--- src/rtl/tff_state_mon_pkg.sv ---
// Shared types and the toggle-equation predictor for the T-flip-flop counter monitor.
package tff_state_mon_pkg;

  typedef logic [3:0] state_t;

  typedef enum logic [1:0] {IDLE, PRIME, RUN, FAULT} mon_state_e;

  // Bit order {A,B,C,D}: TA=C&D, TB=D, TC=1, TD=0.
  function automatic state_t next_state(state_t s);
    logic ta;
    logic tb;
    ta = s[1] & s[0];
    tb = s[0];
    return {s[3] ^ ta, s[2] ^ tb, ~s[1], s[0]};
  endfunction

endpackage

--- src/rtl/tff_period_meter.sv ---
// Measures the revisit period of REF_STATE over consecutive enabled samples.
module tff_period_meter
  import tff_state_mon_pkg::*;
#(
  parameter int unsigned PERIOD_W  = 8,
  parameter state_t      REF_STATE = 4'b0000
) (
  input  logic                clock,
  input  logic                reset,
  input  logic                clear,
  input  logic                sample,
  input  state_t              state_in,
  output logic [PERIOD_W-1:0] period,
  output logic                period_valid
);

  logic [PERIOD_W-1:0] pc_q, pc_d, pc_inc;
  logic [PERIOD_W-1:0] period_q, period_d;
  logic                armed_q, armed_d;
  logic                pv_q, pv_d;

  assign pc_inc = (pc_q == '1) ? pc_q : pc_q + PERIOD_W'(1);

  always_comb begin
    pc_d     = pc_q;
    armed_d  = armed_q;
    period_d = period_q;
    pv_d     = 1'b0;
    if (clear) begin
      pc_d    = '0;
      armed_d = 1'b0;
    end else if (sample) begin
      if (state_in == REF_STATE) begin
        // First visit only arms; later visits report samples since the previous one.
        if (armed_q) begin
          period_d = pc_inc;
          pv_d     = 1'b1;
        end
        armed_d = 1'b1;
        pc_d    = '0;
      end else begin
        pc_d = pc_inc;
      end
    end
  end

  always_ff @(posedge clock or negedge reset) begin
    if (!reset) begin
      pc_q     <= '0;
      armed_q  <= 1'b0;
      period_q <= '0;
      pv_q     <= 1'b0;
    end else begin
      pc_q     <= pc_d;
      armed_q  <= armed_d;
      period_q <= period_d;
      pv_q     <= pv_d;
    end
  end

  assign period       = period_q;
  assign period_valid = pv_q;

endmodule

--- src/rtl/tff_state_monitor.sv ---
// Checks the 4-bit T-FF counter for illegal transitions and measures a reference-state period.
// Optional sample history built when TFF_STATE_MON_HISTORY_EN is defined.
module tff_state_monitor
  import tff_state_mon_pkg::*;
#(
  parameter int unsigned CNT_W     = 4,
  parameter int unsigned ERR_LIMIT = 1,
  parameter int unsigned PERIOD_W  = 8,
  parameter state_t      REF_STATE = 4'b0000
) (
  input  logic                clock,
  input  logic                reset,
  input  logic                en,
  input  logic [3:0]          state_in,
  input  logic                fault_clr,
  output logic                mismatch,
  output logic                fault,
  output logic [CNT_W-1:0]    err_count,
  output logic [PERIOD_W-1:0] period,
  output logic                period_valid,
  output logic [15:0]         hist
);

  mon_state_e       st_q, st_d;
  state_t           prev_q, prev_d;
  logic             mismatch_q, mismatch_d;
  logic             fault_q, fault_d;
  logic [CNT_W-1:0] err_q, err_d, err_inc;
  logic             bad;
  logic             sample;
  logic             pm_clear;

  assign err_inc  = (err_q == '1) ? err_q : err_q + CNT_W'(1);
  assign sample   = ((st_q == PRIME) || (st_q == RUN)) && en;
  assign pm_clear = (st_q == IDLE) || (st_q == FAULT);

  always_comb begin
    st_d       = st_q;
    prev_d     = prev_q;
    mismatch_d = 1'b0;
    fault_d    = fault_q;
    err_d      = err_q;
    bad        = 1'b0;
    unique case (st_q)
      IDLE: begin
        if (en) st_d = PRIME;
      end
      PRIME: begin
        if (en) begin
          prev_d = state_in;
          st_d   = RUN;
        end else begin
          st_d = IDLE;
        end
      end
      RUN: begin
        // Clear takes priority over a coincident bad transition.
        if (fault_clr) begin
          st_d    = PRIME;
          fault_d = 1'b0;
          err_d   = '0;
        end else if (en) begin
          bad    = (state_in != next_state(prev_q));
          prev_d = state_in;
          if (bad) begin
            mismatch_d = 1'b1;
            err_d      = err_inc;
            if ((ERR_LIMIT != 0) && (32'(err_inc) == ERR_LIMIT)) begin
              st_d    = FAULT;
              fault_d = 1'b1;
            end
          end
        end else begin
          st_d = IDLE;
        end
      end
      FAULT: begin
        if (fault_clr) begin
          st_d    = PRIME;
          fault_d = 1'b0;
          err_d   = '0;
        end
      end
      default: st_d = IDLE;
    endcase
  end

  always_ff @(posedge clock or negedge reset) begin
    if (!reset) begin
      st_q       <= IDLE;
      prev_q     <= '0;
      mismatch_q <= 1'b0;
      fault_q    <= 1'b0;
      err_q      <= '0;
    end else begin
      st_q       <= st_d;
      prev_q     <= prev_d;
      mismatch_q <= mismatch_d;
      fault_q    <= fault_d;
      err_q      <= err_d;
    end
  end

  assign mismatch  = mismatch_q;
  assign fault     = fault_q;
  assign err_count = err_q;

  tff_period_meter #(
    .PERIOD_W  (PERIOD_W),
    .REF_STATE (REF_STATE)
  ) u_period_meter (
    .clock        (clock),
    .reset        (reset),
    .clear        (pm_clear),
    .sample       (sample),
    .state_in     (state_in),
    .period       (period),
    .period_valid (period_valid)
  );

`ifdef TFF_STATE_MON_HISTORY_EN
  logic [15:0] hist_q;

  // FAULT is outside the sampling states, so history freezes there by construction.
  always_ff @(posedge clock or negedge reset) begin
    if (!reset) begin
      hist_q <= '0;
    end else if (sample) begin
      hist_q <= {hist_q[11:0], state_in};
    end
  end

  assign hist = hist_q;
`else
  assign hist = '0;
`endif

endmodule

--- config.mk ---
export PLATFORM = asap7
export DESIGN_NAME = tff_state_monitor
export DESIGN_NICKNAME = d
export VERILOG_FILES = /design/src/rtl/tff_state_mon_pkg.sv /design/src/rtl/tff_period_meter.sv /design/src/rtl/tff_state_monitor.sv
export SDC_FILE = /design/constraint.sdc
export NUM_CORES = 1
export LEC_CHECK = 0
export CORE_AREA = 1 1 10 10.2
export CORNER = TC
export DETAILED_ROUTE_END_ITERATION = 12
export DIE_AREA = 0 0 11 11.2
export DONT_BUFFER_PORTS = 1
export PLACE_DENSITY = 0.55
export SLEW_MARGIN = 40
export SYNTH_ARGS = -nofsm -noshare
export SYNTH_HDL_FRONTEND = slang
export SYNTH_SLANG_ARGS = --single-unit
--- constraint.sdc ---
# times in ps, capacitances in fF
create_clock -name clock -period 260 [get_ports clock]
set_input_delay 39 -clock clock [delete_from_list [all_inputs] [get_ports clock]]
set_output_delay 39 -clock clock [all_outputs]
set_load 1 [all_outputs]
# Word-level counts from Yosys, hierarchy flattened
# Cells that the tools add are included.
# totals
output_inout_bits	31
register_bits	30
elab_cells	84
in_bits	8
# op_classes
n_eq_ne	15
n_mux	38
n_bitwise	5
n_reduce_logical	15
add_sub_neg	2
# op_table
cell	n
2-to-1 mux 8 bit	4
2-to-1 mux 4 bit	7
2-to-1 mux 1 bit	16
one-hot mux 4 bit (2 select lines)	2
2-to-1 mux 2 bit	7
AND reduction 4 bit	3
adder 8 x 1 -> 8 bit, second input constant	1
== test 8 bit, second input constant	1
!= test 4 x 3 -> 1 bit, second input constant	2
one-hot mux 2 bit (4 select lines)	1
nonzero test 2 bit	4
!= test 2 bit, second input constant	3
!= test 3 x 2 -> 1 bit, second input constant	2
AND reduction 5 bit	1
adder 4 x 1 -> 4 bit, second input constant	1
== test 2 bit, second input constant	2
== test 4 x 1 -> 1 bit, second input constant	1
== test 4 bit, second input constant	1
zero test 4 bit	1
!= test 4 bit	1
AND reduction 2 bit	2
!= test 3 bit, second input constant	1
== test 2 x 1 -> 1 bit, second input constant	1
zero test 2 bit	1
other kinds (6)	9

# Longest topological paths before layout
# Gate-level depths: netlist (run 1).
# logic_depth
ltp_word	8
mapped_depth	7
depth_no_buf	6

# Modules after synthesis
# A second synthesis (run 1) with hierarchy kept.
# unflattened
cells_unflattened	198
hier_area_um2	26.988
# modules_own_cells
module	cells_each	seq_area_each_um2	instances	area_each_um2
tff_period_meter	99	6.823	1	14.507
tff_state_monitor	99	4.549	1	12.480

# Worst setup path before layout (run 1)
# OpenSTA, ideal clock, no wires.
# synth_timing
kind	register to register
startpoint	register prev_q[3]
endpoint	register err_q[0], in the netlist err_count[0]
synth_period_minus_slack_ps	264.9
path_buffers	0
arrival_time_ps	243.3
slack_ps	-4.9
stages_incl_launch_ff	6
setup_time_ps	21.6
required_time_ps	238.4
path_cell_list	DFFASRHQNx1 > XOR2x2 > OR5x1 > AND5x1 > AND5x1 > AO221x1
# synth_via
elab_chain_len	4
# synth_rtl
element	line	source
start, declared	tff_state_monitor.sv:25	state_t prev_q, prev_d;
start signal, assigned	tff_state_monitor.sv:97	prev_q <= prev_d;
XOR 1 bit	tff_state_mon_pkg.sv:14	return {s[3] ^ ta, s[2] ^ tb, ~s[1], s[0]};
!= test 4 bit	tff_state_monitor.sv:63	bad = (state_in != next_state(prev_q));
!= test 3 x 2 -> 1 bit (no source line)	--	
AND reduction 4 bit (no source line)	--	
end signal, assigned	tff_state_monitor.sv:100	err_q <= err_d;
end, declared	tff_state_monitor.sv:28	logic [CNT_W-1:0] err_q, err_d, err_inc;
# No other way between the ends.
# A chain may end at the register's enable or synchronous reset.

# Worst setup path in the final report (run 1)
# layout_timing
startpoint	register prev_q[2]
endpoint	register err_q[0], in the netlist err_count[0]
# Same word-level chain as after synthesis.

==> results.md, run 1 <==
* Sw Share at 0.389
* Global-route wire length before repair at 797 um
* WL M4 at 56 um
* Detailed Route WL at 500 um
* Period utilization at 0.996
* Number of warnings issued by yosys at 1
* Total CTS buffers at 5
* Worst EP arrival at 296 ps
* Static Leak at 22.5 nW
* Hold slack at 5.16 ps
* Layout cell share with drive strength beyond 1 at 0.307
* Synth area leader: DFFASRHQNx1
* Number of remaining DRC errors at 0
* Post-DR vias/cell at 5.95
* Worst hold path startpoint: en
* Placer congestion estimate at 0.546
* Launch point of the worst reg-to-reg path: prev_q[2]
* Part of the total power dissipated in combinational logic at 0.479
* Result of the run: finished, final reports clean
* Area of the die at 123 um2
* Endpoint of the worst hold-timing path: u_period_meter.pc_q[7]
* Critical path's largest stage delay at 74 ps
* Routed wire length on M3 at 244 um
* Max Cap Violations at 0
* Maximum fanout along the worst path at 4
* Final HPWL DP at 366 um
* Max-slew violation count at 0
* Most used cells in the layout excluding fill and tap cells: 30 x DFFASRHQNx1, 30 x TIEHIx1, 24 x INVx1, 18 x BUFx3, 16 x TIELOx1
* Cell types occupying the most area after synthesis: DFFASRHQNx1 42%, BUFx2 6.2%, OA21x2 5.3%
* Class of the tightest hold or removal check: input pin to register
* Slew HR at 0.587
* Count of cells along the worst hold path at 2
* Count of buffer and inverter cells on the critical path at 0
* Clk sink count at 30
* Area growth from synthesis to final layout at 18.6%
* Tot Pwr at 0.514 mW
* DRT antenna net count at 0
* Startpoint class of the critical path: register
* Post-Route Skew at 4.72 ps
* Primary FF master, synth: DFFASRHQNx1
* Switching power at 0.200 mW
* Final count of hold timing violations at 0
* # setup viols final at 0
* M2 Wirelength at 178 um
* CP max stage cell: DFFASRHQNx1
* Clock transition at path regs at 31 ps
* Shortest clock period the worst path allows after layout at 259 ps
* Areal power density over the cells at 15900 nW/um2
* Worst vdd rail ir drop at 0.00341 V
* Gate family responsible for the most delay along the worst path: simple AND/OR/NAND/NOR gates
* Die height at 11.2 um
* Final antenna diode count at 0
* Drt first pass iters at 2
* Fraction of power consumed by sequential logic at 0.327
* Starting density of the core at 0.340
* Logic depth of the worst path, buffers included at 5
* Synth Area per Inst at 0.137 um2
* Cell-by-cell trace of the critical path: XOR2x2 > OR5x1 > AND5x2 > AND5x1 > AO221x1
* Depth of the most critical reg-to-reg path at 5
* DRC violation total after the first TritonRoute iteration at 60
* Width of the die at 11 um
* CP required at 297 ps
* # IOs at 39
* Root cell of the clock tree: BUFx2
* Part of the Yosys area used for sequential elements at 0.418
* Vias in the first global route at 1727
* H-tree levels at 2
* Routed len/inst at 1.58 um
* Clock share of power at 0.193
* Number of vias after detailed routing at 1886
* Transition at the pin with the smallest max-transition slack at 132 ps
* Clock network latency to the later pin of the worst-skew pair at 51 ps
* Post-Syn Instances at 199
* Share of the synthesized area in the top cell type at 0.418
* Clock tree from TritonCTS: built
* Fmax achieved at 3.86 GHz
* Setup repair after global routing missed its margin: yes
* Internal power at 0.314 mW
* Number of port buffers at 0
* Synth Cell Area at 27.2 um2
* CP Class: register to register
* Worst Setup End Kind: register
* Minimum setup slack among reg-to-reg paths at 1 ps
* FFs w/ async S/R, synth at 1.00
* Clock Tree Buf Depth at 2
* Maximum number of pins on one net before global-route repair at 31
* Total congestion overflow after global routing at 0
* Number of register bits inferred by synthesis at 30
* Final layout net count at 258
* Area of the core region at 79.9 um2
* Library cells used by synthesis at 36
* Capture point of the worst reg-to-reg path: err_count[0]
* Rows at 33
* Overall fraction of global-route tracks in use at 0.0510
==> kinds of logic (layout without fill, tap and decap cells) <==
logic type,count (synthesis),in the layout,synth area share
buf+inv,51,59,0.118
flops,30,30,0.418
other cells,2,46,0.00322
simple gates,58,58,0.205
compound gates,51,51,0.213
xor+xnor,7,7,0.0418
==> cell type report <==
class	count	area [um2]
Tap cell	66	1.92
Inverter	25	1.20
Fill cell	427	47.6
Multi-Input combinational cell	116	12.7
Clock buffer	8	0.816
Timing Repair Buffer	26	2.23
Tie cell	46	2.01
Sequential cell	30	11.4
==> per-stage QoR <==
stage | TNS (ps) | instance area (um2) | setup WS [ps] | utilization | std cells
4_1_cts | -2.19 | 32.2 | -2.19 | 0.404 | 317
5_1_grt | -7.07 | 32.3 | -7.07 | 0.404 | 317
2_1_floorplan | 0 | 29.3 | 0.503 | - | 243
3_5_place_dp | -3.07 | 30.8 | -2.24 | 0.386 | 301
3_3_place_gp | 0 | 30.8 | 1.21 | 0.386 | 301
6_report | 0 | 32.3 | 0.988 | 0.404 | 317
==> power by group through the flow <==
| stage | logic, mW | registers (mW) | clock network (mW) |
|---|---|---|---|
| finish | 0.246 | 0.168 | 0.0994 |
| global route | 0.258 | 0.171 | 0.106 |
| CTS | 0.246 | 0.168 | 0.101 |
| detailed placement | 0.238 | 0.172 | 0 |
| global placement | 0.238 | 0.171 | 0 |
| floorplan | 0.202 | 0.173 | 0 |
==> layer usage <==
metal,track usage,up-vias,share of wire
M5,0.0179,0,0.040
M2,0.102,1025,0.36
M4,0.0256,25,0.11
M1,-,721,-
M7,0,-,0
M3,0.104,115,0.49
M6,0,0,0
==> worst max path at each step <==
stage | startpoint | endpoint
after floorplan | u_period_meter.pc_q[0] | u_period_meter.pc_q[2]
after global placement | prev_q[2] | err_count[1]
after detailed placement | prev_q[2] | err_count[0]
after CTS | prev_q[3] | err_count[0]
after global routing | prev_q[2] | err_count[0]
final | prev_q[2] | err_count[0]
==> timing repair <==
action / CTS / global route
gates resized for setup: 0 / 1
setup buffers: 1 / 0
endpoints found under the hold margin: 39 / 0
pin swaps: 6 / 4
hold buffers: 7 / 0
endpoints found under the setup margin: 2 / 4
==> synth_stat cells, types with 2 or more instances <==
| cell type | n |
|---|---|
| OAI22x1 | 2 |
| OR3x1 | 7 |
| OR4x1 | 4 |
| XOR2x2 | 4 |
| NOR2x1 | 5 |
| OR2x2 | 7 |
| NAND2x1 | 10 |
| AO21x1 | 8 |
| AO21x2 | 3 |
| AO221x1 | 2 |
| XNOR2x2 | 2 |
| DFFASRHQNx1 | 30 |
| AND2x2 | 5 |
| AND3x1 | 6 |
| OA21x2 | 14 |
| INVx1 | 24 |
| AOI22x1 | 3 |
| OA211x2 | 3 |
| BUFx2 | 23 |
| OAI21x1 | 5 |
| AO22x1 | 3 |
| OR5x1 | 4 |
| AND4x1 | 3 |
| AND5x1 | 5 |
| AOI21x1 | 6 |
==> registers in the layout (all words and copies together), names as in the netlist <==
register / flops
fault: 1
err_count: 4
mismatch: 1
u_period_meter.armed_q: 1
u_period_meter.pc_q: 8
u_period_meter.period_valid: 1
st_q: 2
prev_q: 4
u_period_meter.period: 8
(Power assumes the default switching activity.)
==> run 2, diff against run 1 <==
CELL_PAD_IN_SITES_DETAIL_PLACEMENT = 0   (was unset)
CELL_PAD_IN_SITES_GLOBAL_PLACEMENT = 2   (was unset)
PLACE_DENSITY = 0.75   (was 0.55)
==> run 2 against run 1 <==
- the run now ends with negative setup slack unresolved
- utilization unchanged
- cell count up 0.63%
- worst hold slack better by 1.5 ps
- sequential share of layout area unchanged
- critical path type unchanged
- largest cell class unchanged
==> results.md, run 2 (synthesis results as in run 1) <==
* Result of the run: finished, violations left
* Violated checks: negative setup slack
* Total CTS buffers at 5 (unchanged)
* Post-Route Skew at 4.93 ps (+0.215 ps)
* Clock network latency to the later pin of the worst-skew pair at 51 ps (about the same)
* CP required at 295 ps (-2 ps)
* Fmax achieved at 3.81 GHz (-1.3%)
* Sum of negative setup slack at -2.71 ps (-2.71 ps)
* Depth of the most critical reg-to-reg path at 5 (unchanged)
* Width of the die at 11 um (unchanged)
* Post-DR vias/cell at 6.20 (+4.3%)
* Starting density of the core at 0.340 (unchanged)
* Area of the core region at 79.9 um2 (unchanged)
* Routed wire length on M3 at 263 um (+7.8%)
* Worst Setup End Kind: register
* Root cell of the clock tree: BUFx2
* DRT antenna net count at 0 (unchanged)
* Clock tree from TritonCTS: built
* Worst vdd rail ir drop at 0.00325 V (-4.7%)
* Shortest clock period the worst path allows after layout at 262 ps (+3.42 ps)
* Capture point of the worst reg-to-reg path: err_count[0]
* Minimum setup slack among reg-to-reg paths at -2 ps (-3 ps)
* Areal power density over the cells at 15500 nW/um2 (-2.9%)
* H-tree levels at 2 (unchanged)
* Post-layout util at 0.404 (unchanged)
* Area growth from synthesis to final layout at 18.6% (unchanged)
* Overall fraction of global-route tracks in use at 0.0535 (+0.00256)
* M2 Wirelength at 186 um (+4.5%)
* CP Class: register to register
* Clock Tree Buf Depth at 2 (unchanged)
* Grt M4 use at 0.0227 (-0.00292)
* Rows at 33 (unchanged)
* Maximum number of pins on one net before global-route repair at 31 (unchanged)
* Vias in the first global route at 1793 (+3.8%)
* Layout Cell Area excl Fill at 32.3 um2 (unchanged)
* Fillcell total at 416 (-2.6%)
* Post-layout worst setup margin at -2.44 ps (-3.42 ps)
* Number of remaining DRC errors at 0 (unchanged)
* Final antenna diode count at 0 (unchanged)
* Setup repair after global routing missed its margin: yes
* # IOs at 39 (unchanged)
* Number of vias after detailed routing at 1979 (+4.9%)
* M2 Resource Use GR at 0.107 (+0.00497)
* Number of resized instances in the post-cts repair step at 0 (unchanged)
* Most used cells in the layout excluding fill and tap cells: 30 x DFFASRHQNx1, 30 x TIEHIx1, 24 x INVx1, 18 x BUFx3, 16 x TIELOx1
* Die height at 11.2 um (unchanged)
* Max Cap Violations at 0 (unchanged)
* Transition at the pin with the smallest max-transition slack at 134 ps (+1.70 ps)
* Placer congestion estimate at 0.547 (about the same)
* Routed len/inst at 1.65 um (+4.5%)
* Clock transition at path regs at 32 ps (+2 ps)
* Maximum fanout along the worst path at 4 (unchanged)
* Final HPWL DP at 383 um (+4.7%)
* Total congestion overflow after global routing at 0 (unchanged)
* Static Leak at 22.5 nW (-0.19%)
* Final count of hold timing violations at 0 (unchanged)
* GR peak layer: M3
* Placed cell area at 30.9 um2 (+0.28%)
* Class of the tightest hold or removal check: input pin to async pin
* Worst EP arrival at 297 ps (about the same)
* Period utilization at 1.01 (+0.0132)
* Slew HR at 0.582 (-0.00531)
* Drt first pass iters at 3 (+1)
* Startpoint class of the critical path: register
* Clk sink count at 30 (unchanged)
* Launch point of the worst reg-to-reg path: prev_q[2]
* Layout cell share with drive strength beyond 1 at 0.308 (+0.00153)
* Detailed Route WL at 526 um (+5.2%)
* Area of the die at 123 um2 (unchanged)
* # setup viols final at 2 (+2)
* M3 usage at 0.111 (+0.00787)
* DRC violation total after the first TritonRoute iteration at 15 (-75%)
* Number of port buffers at 0 (unchanged)
* Max-slew violation count at 0 (unchanged)
* Number of post-CTS setup repair buffers at 0 (-1)
* Final layout net count at 260 (+0.78%)
* Global-route wire length before repair at 846 um (+6.1%)
* Hold slack at 6.65 ps (+1.49 ps)
* WL M4 at 45 um (-20%)
==> run 2: metal layers <==
metal,part of all wire,vias up
M1,-,725
M2,0.35,1113
M3,0.50,112
M4,0.086,29
M5,0.057,0
M6,0,0
M7,0,-
==> run 2: metrics by stage <==
step	std cells	setup WS, ps	total power, mW
2_1_floorplan	243	0.503	0.374
3_3_place_gp	302	1.14	0.412
3_5_place_dp	302	-5.62	0.411
4_1_cts	317	-4.34	0.503
5_1_grt	319	-8.50	0.521
6_report	319	-2.44	0.499
==> run 2: timing repair <==
item / CTS / global route
endpoints found under the setup margin: 2 / 4
pin swaps: 4 / 2
hold buffers: 7 / 2
endpoints found under the hold margin: 39 / 2
==> run 2: cell type report <==
cell class | instances | area (um2) | share of cell area
Clock buffer | 6 | 0.539 | 0.0167
Clock inverter | 2 | 0.146 | 0.00452
Inverter | 25 | 1.20 | 0.0371
Multi-Input combinational cell | 116 | 12.7 | 0.393
Sequential cell | 30 | 11.4 | 0.353
Tap cell | 66 | 1.92 | 0.0597
Tie cell | 46 | 2.01 | 0.0624
Timing Repair Buffer | 28 | 2.38 | 0.0737
==> run 2: how the worst max path moves through the flow <==
stage                                 startpoint                      to  cells past startpoint  slack, ps
after detailed placement               prev_q[2]            err_count[0]                      5         -6
after global placement                 prev_q[2]            err_count[0]                      5          1
after CTS                              prev_q[2]            err_count[0]                      5         -4
after global routing                   prev_q[2]            err_count[0]                      5         -8
final                                  prev_q[2]            err_count[0]                      5         -2
after floorplan           u_period_meter.pc_q[0]  u_period_meter.pc_q[2]                      7        0.5
==> run 2: worst max-delay path: stages, from the launching register on <==
cell,delay [ps]
DFFASRHQNx1,75
XOR2x2,41
OR5x1,24
AND5x2,47
AND5x1,38
AO221x1,21
==> run 2: power breakdown <==
group | internal [mW] | leakage (nW) | total [mW] | switching (mW)
Clock | 0.0355 | 0.733 | 0.0858 | 0.0503
Combinational | 0.119 | 17.2 | 0.245 | 0.126
Sequential | 0.140 | 4.60 | 0.168 | 0.0280
==> run 3, diff against run 2 <==
CORE_AREA = 1 1 10.7 10.9   (was 1 1 10 10.2)
DIE_AREA = 0 0 11.7 11.9   (was 0 0 11 11.2)
PLACE_DENSITY = 0.67   (was 0.75)
==> run 3 against run 2 <==
- the run still ends with negative setup slack unresolved
- utilization fell by 5.7 points
- count of clock-buffer cells in the layout up 1
- combinational power hardly changed
- critical endpoint unchanged
==> results.md, run 3 (synthesis results as in run 1) <==
* Result of the run: finished, violations left
* Violated checks: negative setup slack
* Starting density of the core at 0.289 (-0.0510)
* Post-Route Skew at 4.80 ps (-0.134 ps)
* Clock tree from TritonCTS: built
* Post-layout util at 0.347 (-0.0571)
* Slew HR at 0.568 (-0.0138)
* Final antenna diode count at 0 (unchanged)
* DRT antenna net count at 0 (unchanged)
* Root cell of the clock tree: BUFx2
* Class of the tightest hold or removal check: input pin to register
* Layout cell share with drive strength beyond 1 at 0.306 (-0.00274)
* Fraction of power consumed by sequential logic at 0.325 (-0.013)
* Final HPWL DP at 385 um (+0.47%)
* CP required at 295 ps (about the same)
* Fmax achieved at 3.79 GHz (-0.48%)
* Switching power at 0.203 mW (-0.43%)
* Max Cap Violations at 0 (unchanged)
* Placed cell count at 308 (+2.0%)
* Worst EP arrival at 299 ps (about the same)
* CP Class: register to register
* Rows at 36 (+9.1%)
* Total CTS buffers at 5 (unchanged)
* Clock network latency to the later pin of the worst-skew pair at 51 ps (about the same)
* Capture point of the worst reg-to-reg path: err_count[0]
* Static Leak at 23.0 nW (+2.1%)
* Area growth from synthesis to final layout at 19.8%
* Die height at 11.9 um (+6.3%)
* Sw Share at 0.393 (-0.0162)
* Layout Cell Area excl Fill at 32.6 um2 (+0.99%)
* Depth of the most critical reg-to-reg path at 5 (unchanged)
* # IOs at 39 (unchanged)
* CP max stage cell: DFFASRHQNx1
* Startpoint class of the critical path: register
* Count of cells along the worst hold path at 2
* Most used cells in the layout excluding fill and tap cells: 30 x DFFASRHQNx1, 30 x TIEHIx1, 24 x INVx1, 17 x BUFx3, 16 x TIELOx1
* Clock Tree Buf Depth at 2 (unchanged)
* Total congestion overflow after global routing at 0 (unchanged)
* Worst hold path startpoint: state_in[3]
* Detailed Route WL at 532 um (+1.1%)
* Part of the total power dissipated in combinational logic at 0.475 (-0.015)
* WL M4 at 44 um (-2.2%)
* Number of port buffers at 0 (unchanged)
* Transition at the pin with the smallest max-transition slack at 138 ps (+4.42 ps)
* Final layout net count at 259 (-0.38%)
* Placed cell area at 31.1 um2 (+0.75%)
* Number of vias after detailed routing at 1884 (-4.8%)
* Global-route wire length before repair at 852 um (+0.71%)
* Worst Setup End Kind: register
* Internal power at 0.314 mW (+6.5%)
* Finished Layout Cells at 324 (+1.6%)
* Number of resized instances in the post-cts repair step at 0 (unchanged)
* Shortest clock period the worst path allows after layout at 264 ps (+1.26 ps)
* Cell-by-cell trace of the critical path: XNOR2x1 > OR5x1 > AND5x2 > AND5x1 > AO221x1
* Max-slew violation count at 0 (unchanged)
* Period utilization at 1.01 (+0.00487)
* Routed len/inst at 1.64 um (-0.42%)
* Drt first pass iters at 2 (-1)
* Setup repair after global routing missed its margin: yes
* Endpoint of the worst hold-timing path: prev_q[3]
* Area of the core region at 94.0 um2 (+18%)
* Vias in the first global route at 1745 (-2.7%)
* Launch point of the worst reg-to-reg path: prev_q[3]
* Area of the die at 139 um2 (+13%)
* Post-layout worst setup margin at -3.70 ps (-1.26 ps)
* # setup viols final at 3 (+1)
* Final count of hold timing violations at 0 (unchanged)
* Placer congestion estimate at 0.510 (-6.7%)
* Areal power density over the cells at 15900 nW/um2 (+2.7%)
* H-tree levels at 2 (unchanged)
* Minimum setup slack among reg-to-reg paths at -4 ps (about the same)
* Maximum number of pins on one net before global-route repair at 31 (unchanged)
* Number of remaining DRC errors at 0 (unchanged)
* Width of the die at 11.7 um (+6.4%)
* Clock transition at path regs at 31 ps (about the same)
* Clock share of power at 0.200 (+0.028)
* Worst vdd rail ir drop at 0.00304 V (-6.4%)
* Post-DR vias/cell at 5.81 (-6.3%)
* DRC violation total after the first TritonRoute iteration at 50 (+35)
* Routed wire length on M3 at 265 um (+0.76%)
* Maximum fanout along the worst path at 5 (+1)
* Critical path's largest stage delay at 75 ps (about the same)
* Clk sink count at 30 (unchanged)
* Fillcell total at 482 (+16%)
* M2 Wirelength at 197 um (+5.9%)
* Sum of negative setup slack at -8.36 ps (-5.65 ps)
* Overall fraction of global-route tracks in use at 0.0484 (-0.00512)
run 3: power by group through the flow:
stage               clock network, mW  registers [mW]  logic [mW]
detailed placement                  0           0.172       0.241
floorplan                           0           0.173       0.202
CTS                             0.107           0.168       0.246
global placement                    0           0.172       0.242
global route                    0.111           0.171       0.260
finish                          0.103           0.168       0.246
run 3: layer usage:
layer | track usage | share of wire
M3 | 0.0984 | 0.50
M5 | 0.0155 | 0.043
M7 | 0 | 0
M2 | 0.101 | 0.37
M4 | 0.0217 | 0.083
M6 | 0 | 0
run 3: repair_timing:
action / CTS / global route
endpoints found under the hold margin: 39 / 1
setup buffers: 0 / 0
pin swaps: 5 / 4
setup endpoints to repair: 3 / 4
cloned: 0 / 0
hold buffers: 7 / 1
run 3: area by class of cell:
| class | instances | area [um2] | share of cell area |
|---|---|---|---|
| clock buffers | 7 | 0.773 | 0.0237 |
| clock inverters | 1 | 0.0729 | 0.00224 |
| inverters | 25 | 1.20 | 0.0367 |
| multi-input cells | 116 | 12.7 | 0.389 |
| flip-flops and latches | 30 | 11.4 | 0.349 |
| well taps | 72 | 2.10 | 0.0645 |
| tie cells | 46 | 2.01 | 0.0618 |
| repair buffers | 27 | 2.36 | 0.0725 |
run 3: worst max-delay path, delay by kind of cell (launching register included):
family | cells | cell delay [ps]
compound gates | 1 | 21
xor+xnor | 1 | 32
flops | 1 | 75
simple gates | 3 | 119
run 3: per-stage QoR:
stage,worst slack [ps],total power [mW],hold slack [ps]
global route,-9.44,0.542,0.576
CTS,-6.85,0.522,0.699
floorplan,0.503,0.374,17.8
finish,-3.70,0.517,5.34
global placement,-0.837,0.413,18.5
detailed placement,-6.07,0.413,18.5
run 3: worst max path at each step:
stage | endpoint | depth (start not counted) | from | slack, ps
floorplan | u_period_meter.pc_q[2] | 7 | u_period_meter.pc_q[0] | 0.5
global placement | err_count[0] | 5 | prev_q[2] | -0.8
detailed placement | err_count[0] | 5 | prev_q[2] | -6
CTS | err_count[0] | 5 | prev_q[3] | -7
global route | err_count[0] | 5 | prev_q[2] | -9
finish | err_count[0] | 5 | prev_q[3] | -4
